[src/rtl/imem_loader_if.sv]
// imem_loader_if: instruction word stream into the loader and the
// byte-wide write port it drives into instruction memory.
interface imem_loader_if #(
    parameter int ADDR_W = 8
);
    logic              in_valid;
    logic [31:0]       in_data;
    logic              in_ready;
    logic              mem_we;
    logic [ADDR_W-1:0] mem_addr;
    logic [7:0]        mem_wdata;

    modport master (
        output in_valid, in_data,
        input  in_ready, mem_we, mem_addr, mem_wdata
    );

    modport slave (
        input  in_valid, in_data,
        output in_ready, mem_we, mem_addr, mem_wdata
    );
endinterface

[src/rtl/imem_loader.sv]
// imem_loader: streams 32-bit instruction words into byte-wide imem,
// LSB first, stalling the core and flagging unsupported opcodes.
module imem_loader #(
    parameter int ADDR_W = 8,
    parameter int CNT_W  = 7
) (
    input  logic              clk,
    input  logic              rst_n,
    input  logic              start,
    input  logic [ADDR_W-1:0] base_addr,
    input  logic [CNT_W-1:0]  word_count,
    input  logic              abort,
    output logic              busy,
    output logic              done,
    output logic              error,
    output logic              illegal_op,
    output logic [CNT_W-1:0]  words_written,
    imem_loader_if.slave      bus
);

    localparam logic [1:0] S_IDLE   = 2'd0;
    localparam logic [1:0] S_ACCEPT = 2'd1;
    localparam logic [1:0] S_WRITE  = 2'd2;
    localparam logic [1:0] S_DONE   = 2'd3;

    localparam int SUM_W = ADDR_W + 2;

    logic [1:0]        state;
    logic [ADDR_W-1:0] cur;
    logic [CNT_W-1:0]  cnt_q;
    logic [31:0]       data_q;
    logic [1:0]        idx;

    logic [SUM_W-1:0]  end_addr;
    logic              args_ok;
    logic              op_ok;

    // End of region is computed two bits wider so it cannot wrap.
    assign end_addr = SUM_W'(base_addr) + (SUM_W'(word_count) << 2);
    assign args_ok  = (base_addr[1:0] == 2'b00)
                   && (word_count != '0)
                   && (end_addr <= (SUM_W'(1) << ADDR_W));

    assign op_ok = bus.in_data[6:0] inside {
        7'b0110011, 7'b0010011, 7'b0000011,
        7'b0100011, 7'b1100011
    };

    assign bus.in_ready = (state == S_ACCEPT);
    assign busy         = (state == S_ACCEPT) || (state == S_WRITE);
    assign done         = (state == S_DONE);

    always_ff @(posedge clk or negedge rst_n) begin
        if (!rst_n) begin
            state         <= S_IDLE;
            cur           <= '0;
            cnt_q         <= '0;
            data_q        <= '0;
            idx           <= '0;
            error         <= 1'b0;
            illegal_op    <= 1'b0;
            words_written <= '0;
            bus.mem_we    <= 1'b0;
            bus.mem_addr  <= '0;
            bus.mem_wdata <= '0;
        end else begin
            error      <= 1'b0;
            bus.mem_we <= 1'b0;
            unique case (state)
                S_IDLE: begin
                    if (start) begin
                        if (args_ok) begin
                            cur           <= base_addr;
                            cnt_q         <= word_count;
                            words_written <= '0;
                            illegal_op    <= 1'b0;
                            state         <= S_ACCEPT;
                        end else begin
                            error <= 1'b1;
                        end
                    end
                end
                S_ACCEPT: begin
                    if (abort) begin
                        state <= S_IDLE;
                    end else if (bus.in_valid) begin
                        data_q <= bus.in_data;
                        idx    <= '0;
                        state  <= S_WRITE;
                        if (!op_ok) illegal_op <= 1'b1;
                    end
                end
                S_WRITE: begin
                    if (abort) begin
                        state <= S_IDLE;
                    end else begin
                        bus.mem_we    <= 1'b1;
                        bus.mem_addr  <= cur + ADDR_W'(idx);
                        bus.mem_wdata <= data_q[{idx, 3'b000} +: 8];
                        idx           <= idx + 2'd1;
                        if (idx == 2'd3) begin
                            cur           <= cur + ADDR_W'(4);
                            words_written <= words_written + 1'b1;
                            state <= (words_written + 1'b1 == cnt_q)
                                   ? S_DONE : S_ACCEPT;
                        end
                    end
                end
                S_DONE: state <= S_IDLE;
                default: state <= S_IDLE;
            endcase
        end
    end

endmodule
[src/flat_wrapper.sv]
// flat-port wrapper written by rule: the top's interface ports become plain ports
module imem_loader_flat 
#(
    parameter int ADDR_W = 8,
    parameter int CNT_W  = 7
)
  (clk, rst_n, start, base_addr, word_count, abort, busy, done, error, illegal_op, words_written, bus_in_valid, bus_in_data, bus_in_ready, bus_mem_we, bus_mem_addr, bus_mem_wdata);
  imem_loader_if #(.ADDR_W(ADDR_W)) bus_i ();
  input  logic clk;
  input  logic rst_n;
  input  logic start;
  input  logic [ADDR_W-1:0] base_addr;
  input  logic [CNT_W-1:0] word_count;
  input  logic abort;
  output logic busy;
  output logic done;
  output logic error;
  output logic illegal_op;
  output logic [CNT_W-1:0] words_written;
  input wire logic [$bits(bus_i.in_valid)-1:0] bus_in_valid;
  input wire logic [$bits(bus_i.in_data)-1:0] bus_in_data;
  output wire logic [$bits(bus_i.in_ready)-1:0] bus_in_ready;
  output wire logic [$bits(bus_i.mem_we)-1:0] bus_mem_we;
  output wire logic [$bits(bus_i.mem_addr)-1:0] bus_mem_addr;
  output wire logic [$bits(bus_i.mem_wdata)-1:0] bus_mem_wdata;
  assign bus_i.in_valid = bus_in_valid;
  assign bus_i.in_data = bus_in_data;
  assign bus_in_ready = bus_i.in_ready;
  assign bus_mem_we = bus_i.mem_we;
  assign bus_mem_addr = bus_i.mem_addr;
  assign bus_mem_wdata = bus_i.mem_wdata;
  imem_loader #(.ADDR_W(ADDR_W), .CNT_W(CNT_W)) u_core (.clk(clk), .rst_n(rst_n), .start(start), .base_addr(base_addr), .word_count(word_count), .abort(abort), .busy(busy), .done(done), .error(error), .illegal_op(illegal_op), .words_written(words_written), .bus(bus_i));
endmodule
[config.mk]
export PLATFORM = asap7
export DESIGN_NAME = imem_loader_flat
export DESIGN_NICKNAME = d
export VERILOG_FILES = /design/src/rtl/imem_loader_if.sv /design/src/rtl/imem_loader.sv /design/src/flat_wrapper.sv
export SDC_FILE = /design/constraint.sdc
export NUM_CORES = 1
export LEC_CHECK = 0
export BUFFER_PORTS_ARGS = -buffer_cell BUFx3_ASAP7_75t_R
export CAP_MARGIN = 20
export CORE_ASPECT_RATIO = 2
export CORE_MARGIN = 1.5
export CORE_UTILIZATION = 50
export CORNER = WC
export DETAILED_ROUTE_END_ITERATION = 7
export PLACE_DENSITY = 0.71
export SYNTH_ARGS = -nofsm -noshare
export SYNTH_HDL_FRONTEND = slang
export SYNTH_SLANG_ARGS = --single-unit
[constraint.sdc]
# times in ps, capacitances in fF
create_clock -name clk -period 710 [get_ports clk]
set_input_delay 71 -clock clk [delete_from_list [all_inputs] [get_ports clk]]
set_output_delay 71 -clock clk [all_outputs]
set_load 1 [all_outputs]
==> results.txt, run 1 <==
TritonCTS built the clock tree. Global routing used 8.556% of the available tracks across all layers. The shortest clock period the worst path allows after layout is ~610 ps.

The number of H-tree levels is 3. The final-report hold violation count was 0. For this run the aggregate overflow at the end of global routing stands at 0. Summing all placed instances gives a cell area of 77.14 µm². The die extent in y came out at ~19 µm.

For this run, the number of Yosys warnings is 1. For this run, the detailed router's first-pass iteration total came to 4. The transition time of the tightest slew-check pin is 228.8 ps. Counting instances, the worst hold path has a depth of 2. The total negative slack is 0 ps. The total power per unit cell area came out at 6227 mW/mm². The horizontal die dimension came out at approximately 11 µm. The share of post-route cells with drive strength above 1 came out at between 30 and 40%. After synthesis, the most frequently instantiated cells are 77 x DFFASRHQNx1_ASAP7_75t_R, 68 x INVx1_ASAP7_75t_R, 46 x AO21x1_ASAP7_75t_R, 42 x NOR2x1_ASAP7_75t_R, 29 x NAND2x1_ASAP7_75t_R. The capture point of the worst reg-to-reg path is u_core.bus.mem_addr[5]. The class of the most critical setup path is reg -> reg. The final cycle utilization of the critical path is 85.95%.

The library cell with the largest summed area after synthesis is DFFASRHQNx1_ASAP7_75t_R. The clock skew came out at 6.871 ps. The number of buffers inserted during clock tree synthesis came out at 9. The final max-slew violation count is 0. Dividing the detail-routed wire length by the instance count gives 1.962 µm. The data arrival time at the worst-slack endpoint came out at 696 ps. The core region is about 130 µm². The register clock-pin slew on the reported worst setup and hold paths is 38 ps. The tool flagged a number of max-cap violations equal to 0. Once the floorplan was initialized, standard cells occupied 50.96% of the core.

The number of placed I/O pins came out at 81. The final layout net count is 690. The tree built by TritonCTS fans out to 77 sinks. Static timing analysis puts the maximum clock frequency at about 1600 MHz. Of all nets on the critical path, the largest fanout is 20. The startpoint identified for the worst register-to-register timing path is u_core.state[0]. The number of instances in the synthesized netlist is 462.

The run finished with clean final reports. Setup repair after global routing left no endpoint under its margin. The final setup violation count came out at 0.

The count of buffers inserted at the top-level ports came out at 80. Entering global routing, the biggest net connects 65 pins. The share of the Yosys chip area taken by registers is 44.69%. The mapped cell area is 65.32 µm². In this run the post-CTS setup repair buffer count came out at 0. The count of unresolved DRC violations after routing came out at 0. The leakage power summed over all cells is 754.9 nW.

The critical path startpoint category is a flop. The core occupancy in the finished layout came out at 63.09%. The endpoint type of the worst setup path is a flop. The antenna diode instance count is 0.

The overall die area came out at 212.3 µm². The average via count per standard cell is 6.378. The first global-routing pass estimated 2337 µm of wire. Measured in cells, the most critical reg-to-reg path has a length of 5. The final layout contains routed wiring with a total length of 1489 µm.

The routability-driven placement congestion ratio came out at 0.5615. Headroom to the max-slew limit came out at around 29%. Clock latency on the worst-skew pair, taken at its later pin, is about 95 ps. The internal reg-to-reg setup slack is approximately 100 ps. CTS placed an instance of BUFx4_ASAP7_75t_R at the clock tree root. The number of vias in the routed layout is 4,841. The number of inserted filler cells in the final layout is 727. The relative area change from synthesis to final layout is 23.80%. The startpoint identified for the worst hold timing path is bus_in_data[4]. The number of nets with antenna violations after detailed routing came out at 0. The maximum resistive drop on vdd came out at roughly 1.8 mV. The post-route cell area came out at 80.86 µm². The number of global-route vias before repair came out at ~4,700. After synthesis, the cell types taking the most area are DFFASRHQNx1_ASAP7_75t_R 45%, AO21x1_ASAP7_75t_R 6.2%, NOR2x1_ASAP7_75t_R 5.6%. The number of unique standard cell types used by synthesis is 39. Detailed placement finished with a half-perimeter wire length of 1147 µm. The proportion of synthesized flip-flops having asynchronous set or reset came out at between 90% and 100%.

DFFASRHQNx1_ASAP7_75t_R is the most common cell in the netlist. The row count came out at 59. The path with the worst hold slack has its endpoint at u_core.data_q[4]. The violation count after the first detailed-route iteration is 154.

The maximum buffer depth of the clock tree came out at 2. After synthesis, the largest area contributor takes up 44.69% of total cell area. The class of the worst hold path is in -> reg.

Among all flip-flop cells after synthesis, the most frequent one is DFFASRHQNx1_ASAP7_75t_R. After synthesis, the mean cell area works out to 0.1414 µm². The required arrival time at the worst endpoint came out at about 800 ps. The sequential cell area came out at 29.19 µm². The synthesized design contains 77 register bits. The combined area of the multi-input logic cells came out at 30.60 µm².
==> layer usage <==
metal  routed length (µm)  track usage [%]
M2                    432            14.49
M3                    901            21.42
M4                     93            2.172
M5                     61            2.707
M6                      0                0
M7                      0                0
==> final cells by class <==
type	count	share of cell area (%)
Tie cell	77	4.165
Inverter	68	3.678
Sequential cell	77	36.10
Multi-Input combinational cell	289	37.85
Clock buffer	12	1.731
Clock inverter	4	0.4327
Tap cell	118	4.255
Timing Repair Buffer	114	11.79
==> cell usage in the layout, fill, tap and decap left out, types with 2 or more instances in the layout <==
| master | n |
|---|---|
| AND2x2_ASAP7_75t_R | 6 |
| AND3x1_ASAP7_75t_R | 12 |
| AO21x1_ASAP7_75t_R | 46 |
| AO21x2_ASAP7_75t_R | 2 |
| AO221x1_ASAP7_75t_R | 8 |
| AO22x2_ASAP7_75t_R | 4 |
| AO32x1_ASAP7_75t_R | 2 |
| AOI211x1_ASAP7_75t_R | 4 |
| AOI21x1_ASAP7_75t_R | 3 |
| BUFx10_ASAP7_75t_R | 2 |
| BUFx2_ASAP7_75t_R | 33 |
| BUFx3_ASAP7_75t_R | 81 |
| BUFx4_ASAP7_75t_R | 9 |
| DFFASRHQNx1_ASAP7_75t_R | 77 |
| FAx1_ASAP7_75t_R | 2 |
| INVx1_ASAP7_75t_R | 68 |
| INVx4_ASAP7_75t_R | 2 |
| MAJx2_ASAP7_75t_R | 2 |
| NAND2x1_ASAP7_75t_R | 29 |
| NOR2x1_ASAP7_75t_R | 42 |
| OA211x2_ASAP7_75t_R | 20 |
| OA21x2_ASAP7_75t_R | 28 |
| OA22x2_ASAP7_75t_R | 2 |
| OAI21x1_ASAP7_75t_R | 9 |
| OAI22x1_ASAP7_75t_R | 2 |
| OR2x2_ASAP7_75t_R | 5 |
| OR3x1_ASAP7_75t_R | 20 |
| OR4x1_ASAP7_75t_R | 16 |
| TIEHIx1_ASAP7_75t_R | 77 |
| XNOR2x2_ASAP7_75t_R | 12 |
| XOR2x2_ASAP7_75t_R | 4 |
==> how the worst max path moves through the flow <==
stage	slack, ps	start	depth (start not counted)	end
after floorplan	76	base_addr[4]	13	u_core.cnt_q[5]
after global placement	13	word_count[2]	13	u_core.cur[4]
after detailed placement	5	word_count[2]	13	u_core.cur[4]
after CTS	103	word_count[0]	13	u_core.cur[2]
after global routing	76	u_core.state[0]	5	u_core.bus.mem_addr[4]
final	100	u_core.state[0]	5	u_core.bus.mem_addr[5]
==> critical path: stages, from the launching register on <==
cell                     delay, ps
DFFASRHQNx1_ASAP7_75t_R        131
INVx1_ASAP7_75t_R               65
OR3x1_ASAP7_75t_R              113
INVx1_ASAP7_75t_R              139
OA211x2_ASAP7_75t_R            110
AO21x1_ASAP7_75t_R              36
==> kinds of logic after synthesis <==
logic type / count (synthesis) / synth area share (%)
adders and majority gates: 4 / 1.027
and+or+nand+nor: 133 / 18.62
buffers and inverters: 95 / 8.393
AOI/OAI and AO/OA: 135 / 23.01
DFF: 77 / 44.69
other: 1 / 0.06696
xor gates and xnor gates: 17 / 4.196
==> metrics by stage <==
step                      cells  total power, mW  worst slack [ps]  hold WS [ps]
after floorplan             538           0.3896             75.89         42.75
after detailed placement    716           0.4372             4.807         88.95
after CTS                   743           0.5034             103.0         1.122
after global placement      716           0.4341             12.84         86.16
after global routing        759           0.5226             75.76        0.1333
final                       759           0.5035             99.79         4.463
==> power by group <==
group | internal (mW) | switching [mW] | leakage [nW] | total, mW
clock network | 0.0304 | 0.0362 | 29.9 | 0.0666
logic | 0.127 | 0.105 | 542 | 0.233
registers | 0.165 | 0.0389 | 183 | 0.204
total | 0.322 | 0.181 | 755 | 0.503
==> registers in the layout (all words and copies together) (netlist names) <==
register              count
u_core.error              1
u_core.state              2
u_core.idx                2
u_core.bus.mem_we         1
u_core.bus.mem_addr       8
u_core.cnt_q              7
u_core.illegal_op         1
u_core.cur                8
u_core.words_written      7
u_core.bus.mem_wdata      8
u_core.data_q            32
==> repair_timing <==
action                    in CTS  in global routing
hold endpoints to repair      21                 16
hold buffers                  11                 16
gates resized for setup        0                  0
Power figures use the tool's default switching activity.
==> run 2, diff against run 1 <==
--- a/config.mk
+++ b/config.mk
@@ -9,10 +9,10 @@
 export CAP_MARGIN = 20
 export CORE_ASPECT_RATIO = 2
 export CORE_MARGIN = 1.5
-export CORE_UTILIZATION = 50
+export CORE_UTILIZATION = 40
 export CORNER = WC
 export DETAILED_ROUTE_END_ITERATION = 7
-export PLACE_DENSITY = 0.71
+export PLACE_DENSITY = 0.59
 export SYNTH_ARGS = -nofsm -noshare
 export SYNTH_HDL_FRONTEND = slang
 export SYNTH_SLANG_ARGS = --single-unit
==> run 2 against run 1 <==
  * Clock power hardly changed
  * Die area is 19% higher
  * Critical path depth is 8 higher
  * Wire length is 4.6% higher
  * Combinational power hardly changed
  * Register-to-register slack better by 34 ps
  * Total power is 0.19% higher
  * Final cell count is 2.5% higher
  * Critical path type is now in -> reg
  * Largest power group unchanged
==> results.txt, run 2 (synthesized netlist as in run 1, its figures left out) <==
The critical path startpoint category is an input port. At the end of routability-driven placement, the weighted congestion stood at between 0.5 and 0.6. The class of the worst hold path is in -> reg. For this run, design rule violations remaining after detail routing come to 0. The run finished with clean final reports. TritonCTS created 9 clock buffers. The total power per unit cell area is 6181 mW/mm². The number of vias in the routed layout is 4,804.

The largest net degree at the start of global routing came out at 50. The critical-path maximum fanout is 21. Setup repair after global routing left no endpoint under its margin. The final-report hold violation count came to 0. Dividing the detail-routed wire length by the instance count gives roughly 2 µm. The capture point of the worst reg-to-reg path is u_core.bus.mem_addr[5]. The net count of the finished layout is about 700. The register with the most flip-flops in the layout has 32 of them. The transition time of the tightest slew-check pin came out at 244.6 ps.

The row count is between 60 and 70. The number of global-route vias before repair is around 4,500. After clock tree synthesis, the setup repair step added 0 buffers.

The clock skew came out at 8.024 ps. The master cell of the clock root buffer is BUFx4_ASAP7_75t_R. In this run the remaining antenna-violating nets after routing total 0. The start point of the worst hold path is bus_in_data[11].

The most common library cell in the layout ignoring fill and taps is BUFx3_ASAP7_75t_R. The antenna diode instance count is 0. The library cells used most frequently in the layout, excluding fill and tap cells, are 83 x BUFx3_ASAP7_75t_R, 77 x DFFASRHQNx1_ASAP7_75t_R, 77 x TIEHIx1_ASAP7_75t_R, 68 x INVx1_ASAP7_75t_R, 46 x AO21x1_ASAP7_75t_R. The count of buffers inserted at the top-level ports is 80. The number of buffers inserted for hold repair after clock tree synthesis came out at 13. The required arrival time at the worst endpoint is 774 ps. The worst flop-to-flop path startpoint is u_core.state[1].

The total grt overflow came out at 0. The number of H-tree levels came out at 3. The clock passes through at most 2 buffers.

The layout has 883 filler cells. The final cycle utilization of the critical path came out at 84.96%. Once the floorplan was initialized, standard cells occupied 40.65% of the core. The internal reg-to-reg setup slack came out at 133 ps.

The maximum resistive drop on vdd is 1.599 mV. STA classifies the critical path endpoint as a flop. The relative area change from synthesis to final layout came out at 24.96%. The overall global routing resource usage is 7.562%. The first-pass GRT wire length came out at 2417 µm. For this run, the number of standard cells in the final layout without fillers is 778. The die extent in y came out at 21.07 µm. The post-cts repair resize count is 0.

The total power came out at 504.5 µW. The register bank with the most flops is u_core.data_q. The shortest clock period the worst path allows after layout is 603.2 ps. The share of post-route cells with drive strength above 1 came out at 34.83%. The number of placed I/O pins is slightly above 80.

The core region is 160.7 µm². The number of cells on the worst reg-to-reg path came out at 5. The worst pin sits at a relative slew slack of 23.55%. The overall die area is 253.6 µm². Adding up every negative setup slack in the final design gives 0 ps.

After detailed placement, the design holds a cell count of roughly 730. The half-perimeter wire length after detailed placement came out at 1212 µm. For this design, the sink count on the clock tree is 77. The upper clock frequency limit is ~1700 MHz. The horizontal die dimension is roughly 12 µm.

The class of the most critical setup path is in -> reg. The leakage power summed over all cells is roughly 760 nW. The data arrival time at the worst-slack endpoint came out at 667 ps. The total of max-cap violations is 0. The insertion delay of the later-clocked pin in the worst-skew pair is 95 ps. The sequential cell area came out at approximately 30 µm². The final max-slew violation count is 0. The average via count per standard cell came out at 6.175. After clock tree synthesis, the clock-pin slew on the worst setup and hold paths is 36 ps. The routed wire length is 1558 µm. The worst hold path depth came out at 2. The violation count after the first detailed-route iteration is between 100 and 150. The first detailed-routing pass took 3 iterations.

The combined area of the multi-input logic cells is 30.60 µm². The worst hold path terminates at u_core.data_q[11]. The final setup violation count came out at 0. TritonCTS built the clock tree.
==> run 2: changes by cell type in the layout (fill, tap and decap cells not counted), sizes merged <==
cell / delta
BUF: +5
==> run 2: worst max-delay path by stage <==
stage / start / end / slack (ps) / cells past startpoint
2_1_floorplan: base_addr[4] / u_core.cnt_q[5] / 76 / 13
3_3_place_gp: base_addr[3] / u_core.cur[4] / 16 / 13
3_5_place_dp: base_addr[3] / u_core.cur[4] / 11 / 13
4_1_cts: base_addr[3] / u_core.cur[2] / 113 / 13
5_1_grt: base_addr[3] / u_core.cur[4] / 97 / 13
6_report: base_addr[3] / u_core.cur[2] / 107 / 13
==> run 2: per-stage QoR <==
step	worst slack, ps	hold slack [ps]	area, µm²	utilization [%]
after CTS	113.3	0.06663	80.31	49.97
after floorplan	75.89	42.75	68.64	-
final	106.8	5.900	81.62	50.79
after global routing	96.83	0.1633	81.62	50.79
after detailed placement	10.88	87.95	77.61	48.29
after global placement	15.58	87.22	77.61	48.29
==> run 2: cell type report <==
class / instances / share of cell area, %
inverter: 68 / 3.644
tap: 132 / 4.716
multi-input combinational: 289 / 37.50
timing repair buffer: 119 / 12.11
clock buffer: 12 / 1.715
tie: 77 / 4.126
sequential: 77 / 35.76
clock inverter: 4 / 0.4287
==> run 2: power by group <==
part / switching [mW] / leakage [nW] / internal (mW)
Sequential: 0.0390 / 183 / 0.165
Combinational: 0.106 / 546 / 0.127
Clock: 0.0365 / 29.9 / 0.0304
Total: 0.181 / 760 / 0.322
==> run 2: per-layer routing <==
layer	global-route usage [%]	routed length [µm]
M7	0	0
M2	13.35	492
M4	1.620	84
M3	18.35	906
M6	0	0
M5	2.974	75
==> run 2: worst max-delay path, cell delays in order <==
cell	delay [ps]
BUFx3_ASAP7_75t_R	29
AO21x1_ASAP7_75t_R	35
AO21x1_ASAP7_75t_R	37
AND2x2_ASAP7_75t_R	34
MAJx2_ASAP7_75t_R	42
MAJx2_ASAP7_75t_R	42
INVx1_ASAP7_75t_R	19
FAx1_ASAP7_75t_R	56
OR4x1_ASAP7_75t_R	60
OR4x1_ASAP7_75t_R	52
OA22x2_ASAP7_75t_R	83
AOI21x1_ASAP7_75t_R	54
AO22x2_ASAP7_75t_R	50
==> run 3, diff against run 2 <==
==> constraint.sdc (replaced) <==
# times in ps, capacitances in fF
create_clock -name clk -period 605 [get_ports clk]
set_input_delay 60.5 -clock clk [delete_from_list [all_inputs] [get_ports clk]]
set_output_delay 60.5 -clock clk [all_outputs]
set_load 1 [all_outputs]
==> run 3 against run 2 <==
  * Utilization increased by 0.84 points
  * Non-clock buffer count rose by 16
  * Final cell count up 1.9%
  * Count of clock-buffer cells in the layout up 1
  * Combinational power grew 18%
  * Wire length about the same
  * Sequential power is 17% higher
  * Largest power group unchanged
  * Critical endpoint is now u_core.words_written[1]
  * Clock skew fell by 0.76 ps
  * Worst setup slack got worse by 86 ps
  * Sequential share of layout area is 0.58 points lower
  * Critical path type unchanged
  * Highest routed layer unchanged
==> results.txt, run 3 (synthesized netlist as in run 1, its figures left out) <==
The run finished with clean final reports. The shortest clock period the worst path allows after layout came out at 584.6 ps. The internal reg-to-reg setup slack came out at around 110 ps. Setup repair after global routing left no endpoint under its margin. The clock passes through at most 2 buffers. The first global-routing pass estimated around 2500 µm of wire. VDD sags by at most 1.686 mV. The horizontal die dimension is 12.04 µm. For the pin with the worst max-slew slack, the measured transition is roughly 250 ps. The relative area change from synthesis to final layout came out at 27.03%. The critical path ends at u_core.words_written[1]. Of the total power, the clock network draws 13.7%.

The violation count after the first detailed-route iteration came out at 124. The CTS sink count is 77. The number of cells on the worst reg-to-reg path is 6.

The row count is between 60 and 70. The effective utilization at floorplan came out at 40.65%. The die is ~21 µm tall.

The worst setup path is captured at a flop. Post-CTS repair changed the size of 0 cells. Once detail routing completed, the nets flagged for antenna violations numbered 0. Of the available clock period, the critical path in the final layout requires a little over nine tenths. The sequential group share of total power came out at about 40%. The total grt overflow came out at 0. For this run, design rule violations remaining after detail routing come to 0. The insertion delay of the later-clocked pin in the worst-skew pair came out at 94 ps. The final max-slew violation count came out at 0.

Net switching is 35.00% of the power. Dividing the detail-routed wire length by the instance count gives 1.963 µm. The critical path is of the in -> reg type. For this block, wires on M2 add up to roughly 470 µm. Buffers placed on the I/O ports in this run total 80. The average via count per standard cell came out at 6.115.

The worst slew margin relative to its limit is 20.64%. The library cells used most frequently in the layout, excluding fill and tap cells, are 82 x BUFx3_ASAP7_75t_R, 77 x DFFASRHQNx1_ASAP7_75t_R, 77 x TIEHIx1_ASAP7_75t_R, 67 x INVx1_ASAP7_75t_R, 52 x BUFx2_ASAP7_75t_R. In this run the power density over the cells is 7175 mW/mm². On the final layout, the worst clock skew is 7.266 ps. The maximum single-stage delay on the critical path is between 80 and 90 ps. Data arrives at the worst endpoint at 669 ps. In this run the critical register-to-register path is captured at u_core.state[1]. The number of buffers inserted during clock tree synthesis came out at 9. The required arrival time at the worst endpoint came out at 689 ps. The total of max-cap violations is 0. The total power came out at 595.4 µW. The final route contains 4,849 vias.

The post-route netlist has 36.46% of its cells at a drive strength greater than 1. For this run, the post-layout net count is 711. Cells fill 51.63% of the core in the end. After detailed routing, the M3 layer carries 950 µm of wire. The analysis attributes to cell leakage a power of 783.8 nW. Along the worst path, the maximum fanout reaches 21. The number of global-route vias before repair is around 4,800. The count of TritonRoute iterations in the first routing pass came out at 2. The finished layout holds around 790 standard cells, fillers aside. The cell count after placement is ~750. TritonCTS built the clock tree. Wires add up to 1557 µm. The setup slack after layout came out at about 20 ps. Detailed placement ended at an HPWL of 1228 µm. Wire segments on M4 add up to 76 µm in the final route. After floorplanning, the core was sized to cover 160.7 µm².

The most critical setup path has its startpoint at base_addr[3]. The number of H-tree levels came out at 3. The largest net degree at the start of global routing came out at 65. In this run the number of cells on the critical path is 14. The worst register-to-register path begins at u_core.words_written[0]. The final-report hold violation count came out at 0. In this run the worst hold path is classified as in -> async. Walking the worst path, the cells encountered are BUFx3 > AO21x1 > AO21x1 > AND2x2 > MAJx2 > MAJx2 > INVx2 > FAx1 > OR4x1 > OR4x1 > OA22x2 > BUFx2 > AO221x1 > AO21x1. The slowest stage of the critical path belongs to the cell OA22x2_ASAP7_75t_R. The upper clock frequency limit is 1711 MHz. The switching power summed over all nets came out at 208.4 µW. The internal power of the cells is 386.2 µW. The register bank with the most flops is u_core.data_q. STA classifies the critical path startpoint as an input port.

The total negative slack is 0 ps. The number of placed I/O pins came out at 81. The overall global routing resource usage is 7.694%. The combinational group share of total power is 46.4%.

The number of flip-flops under the largest register name is 32. The routability-driven placement congestion ratio is 0.5340. The register clock-pin slew on the reported worst setup and hold paths came out at about 33 ps.

The cell type with the highest occurrence count on the critical path is AO21x1_ASAP7_75t_R. 0 antenna diodes ended up in the layout. On the critical path the largest part of the delay comes from compound AO/OA/AOI/OAI gates. The final setup violation count came out at 0.

The count of buffering cells on the critical path with inverters included is 3. OpenSTA, run right after detailed placement, puts the worst setup slack at -76.01 ps. The master cell of the clock root buffer is BUFx4_ASAP7_75t_R. The most common library cell in the layout ignoring fill and taps is BUFx3_ASAP7_75t_R.

The overall die area came out at 253.6 µm².
-- run 3: changes by cell type in the layout (fill, tap and decap cells not counted), sizes merged --
cell  before  now
BUF      131  148
INV       72   70
-- run 3: power by group through the flow --
stage | logic, mW | registers, mW | clock network [mW]
2_1_floorplan | 0.227 | 0.230 | 0
3_3_place_gp | 0.273 | 0.241 | 0
3_5_place_dp | 0.274 | 0.241 | 0
4_1_cts | 0.279 | 0.238 | 0.0830
5_1_grt | 0.292 | 0.242 | 0.0867
6_report | 0.276 | 0.238 | 0.0815
-- run 3: worst min-delay path by stage --
stage / slack, ps / start / end / cells after the start
CTS: 7 / abort / u_core.idx[0] / 3
global placement: 87 / u_core.cur[1] / u_core.cur[1] / 1
finish: 3 / rst_n / u_core.bus.mem_we / 1
floorplan: 32 / rst_n / u_core.bus.mem_addr[0] / 0
global route: 3 / abort / u_core.idx[0] / 3
detailed placement: 87 / u_core.cur[1] / u_core.cur[1] / 1
-- run 3: timing repair --
| action | 4_1_cts | 5_1_grt |
|---|---|---|
| hold endpoints to repair | 32 | 0 |
| hold buffers | 32 | 0 |
| setup buffers | 0 | 0 |
-- run 3: worst reg2reg max path, stage by stage (launching register included) --
cell	delay [ps]
DFFASRHQNx1_ASAP7_75t_R	148
OR5x1_ASAP7_75t_R	109
XNOR2x1_ASAP7_75t_R	43
OR4x1_ASAP7_75t_R	57
OA33x2_ASAP7_75t_R	60
OAI21x1_ASAP7_75t_R	14
AND2x2_ASAP7_75t_R	33
-- run 3: through the flow --
stage,hold slack [ps],instance area (µm²)
after floorplan,32.25,68.72
after global placement,86.60,78.80
after detailed placement,86.63,78.80
final,3.212,82.97
after CTS,6.517,82.97
after global routing,3.079,82.97
-- run 3: layout make-up --
type | count | area, µm²
fillers | 930 | 77.73
tie cells | 77 | 3.368
flip-flops and latches | 77 | 29.19
clock buffers | 13 | 1.677
well taps | 132 | 3.849
inverters | 68 | 2.989
multi-input cells | 289 | 30.66
repair buffers | 135 | 11.08
clock inverters | 2 | 0.1604
-- run 3: per-layer routing --
layer	share of wire (%)	GRT usage, %
M5	4.0	2.494
M3	61	19.61
M4	4.9	1.836
M2	30	12.77
M7	0	0
M6	0	0
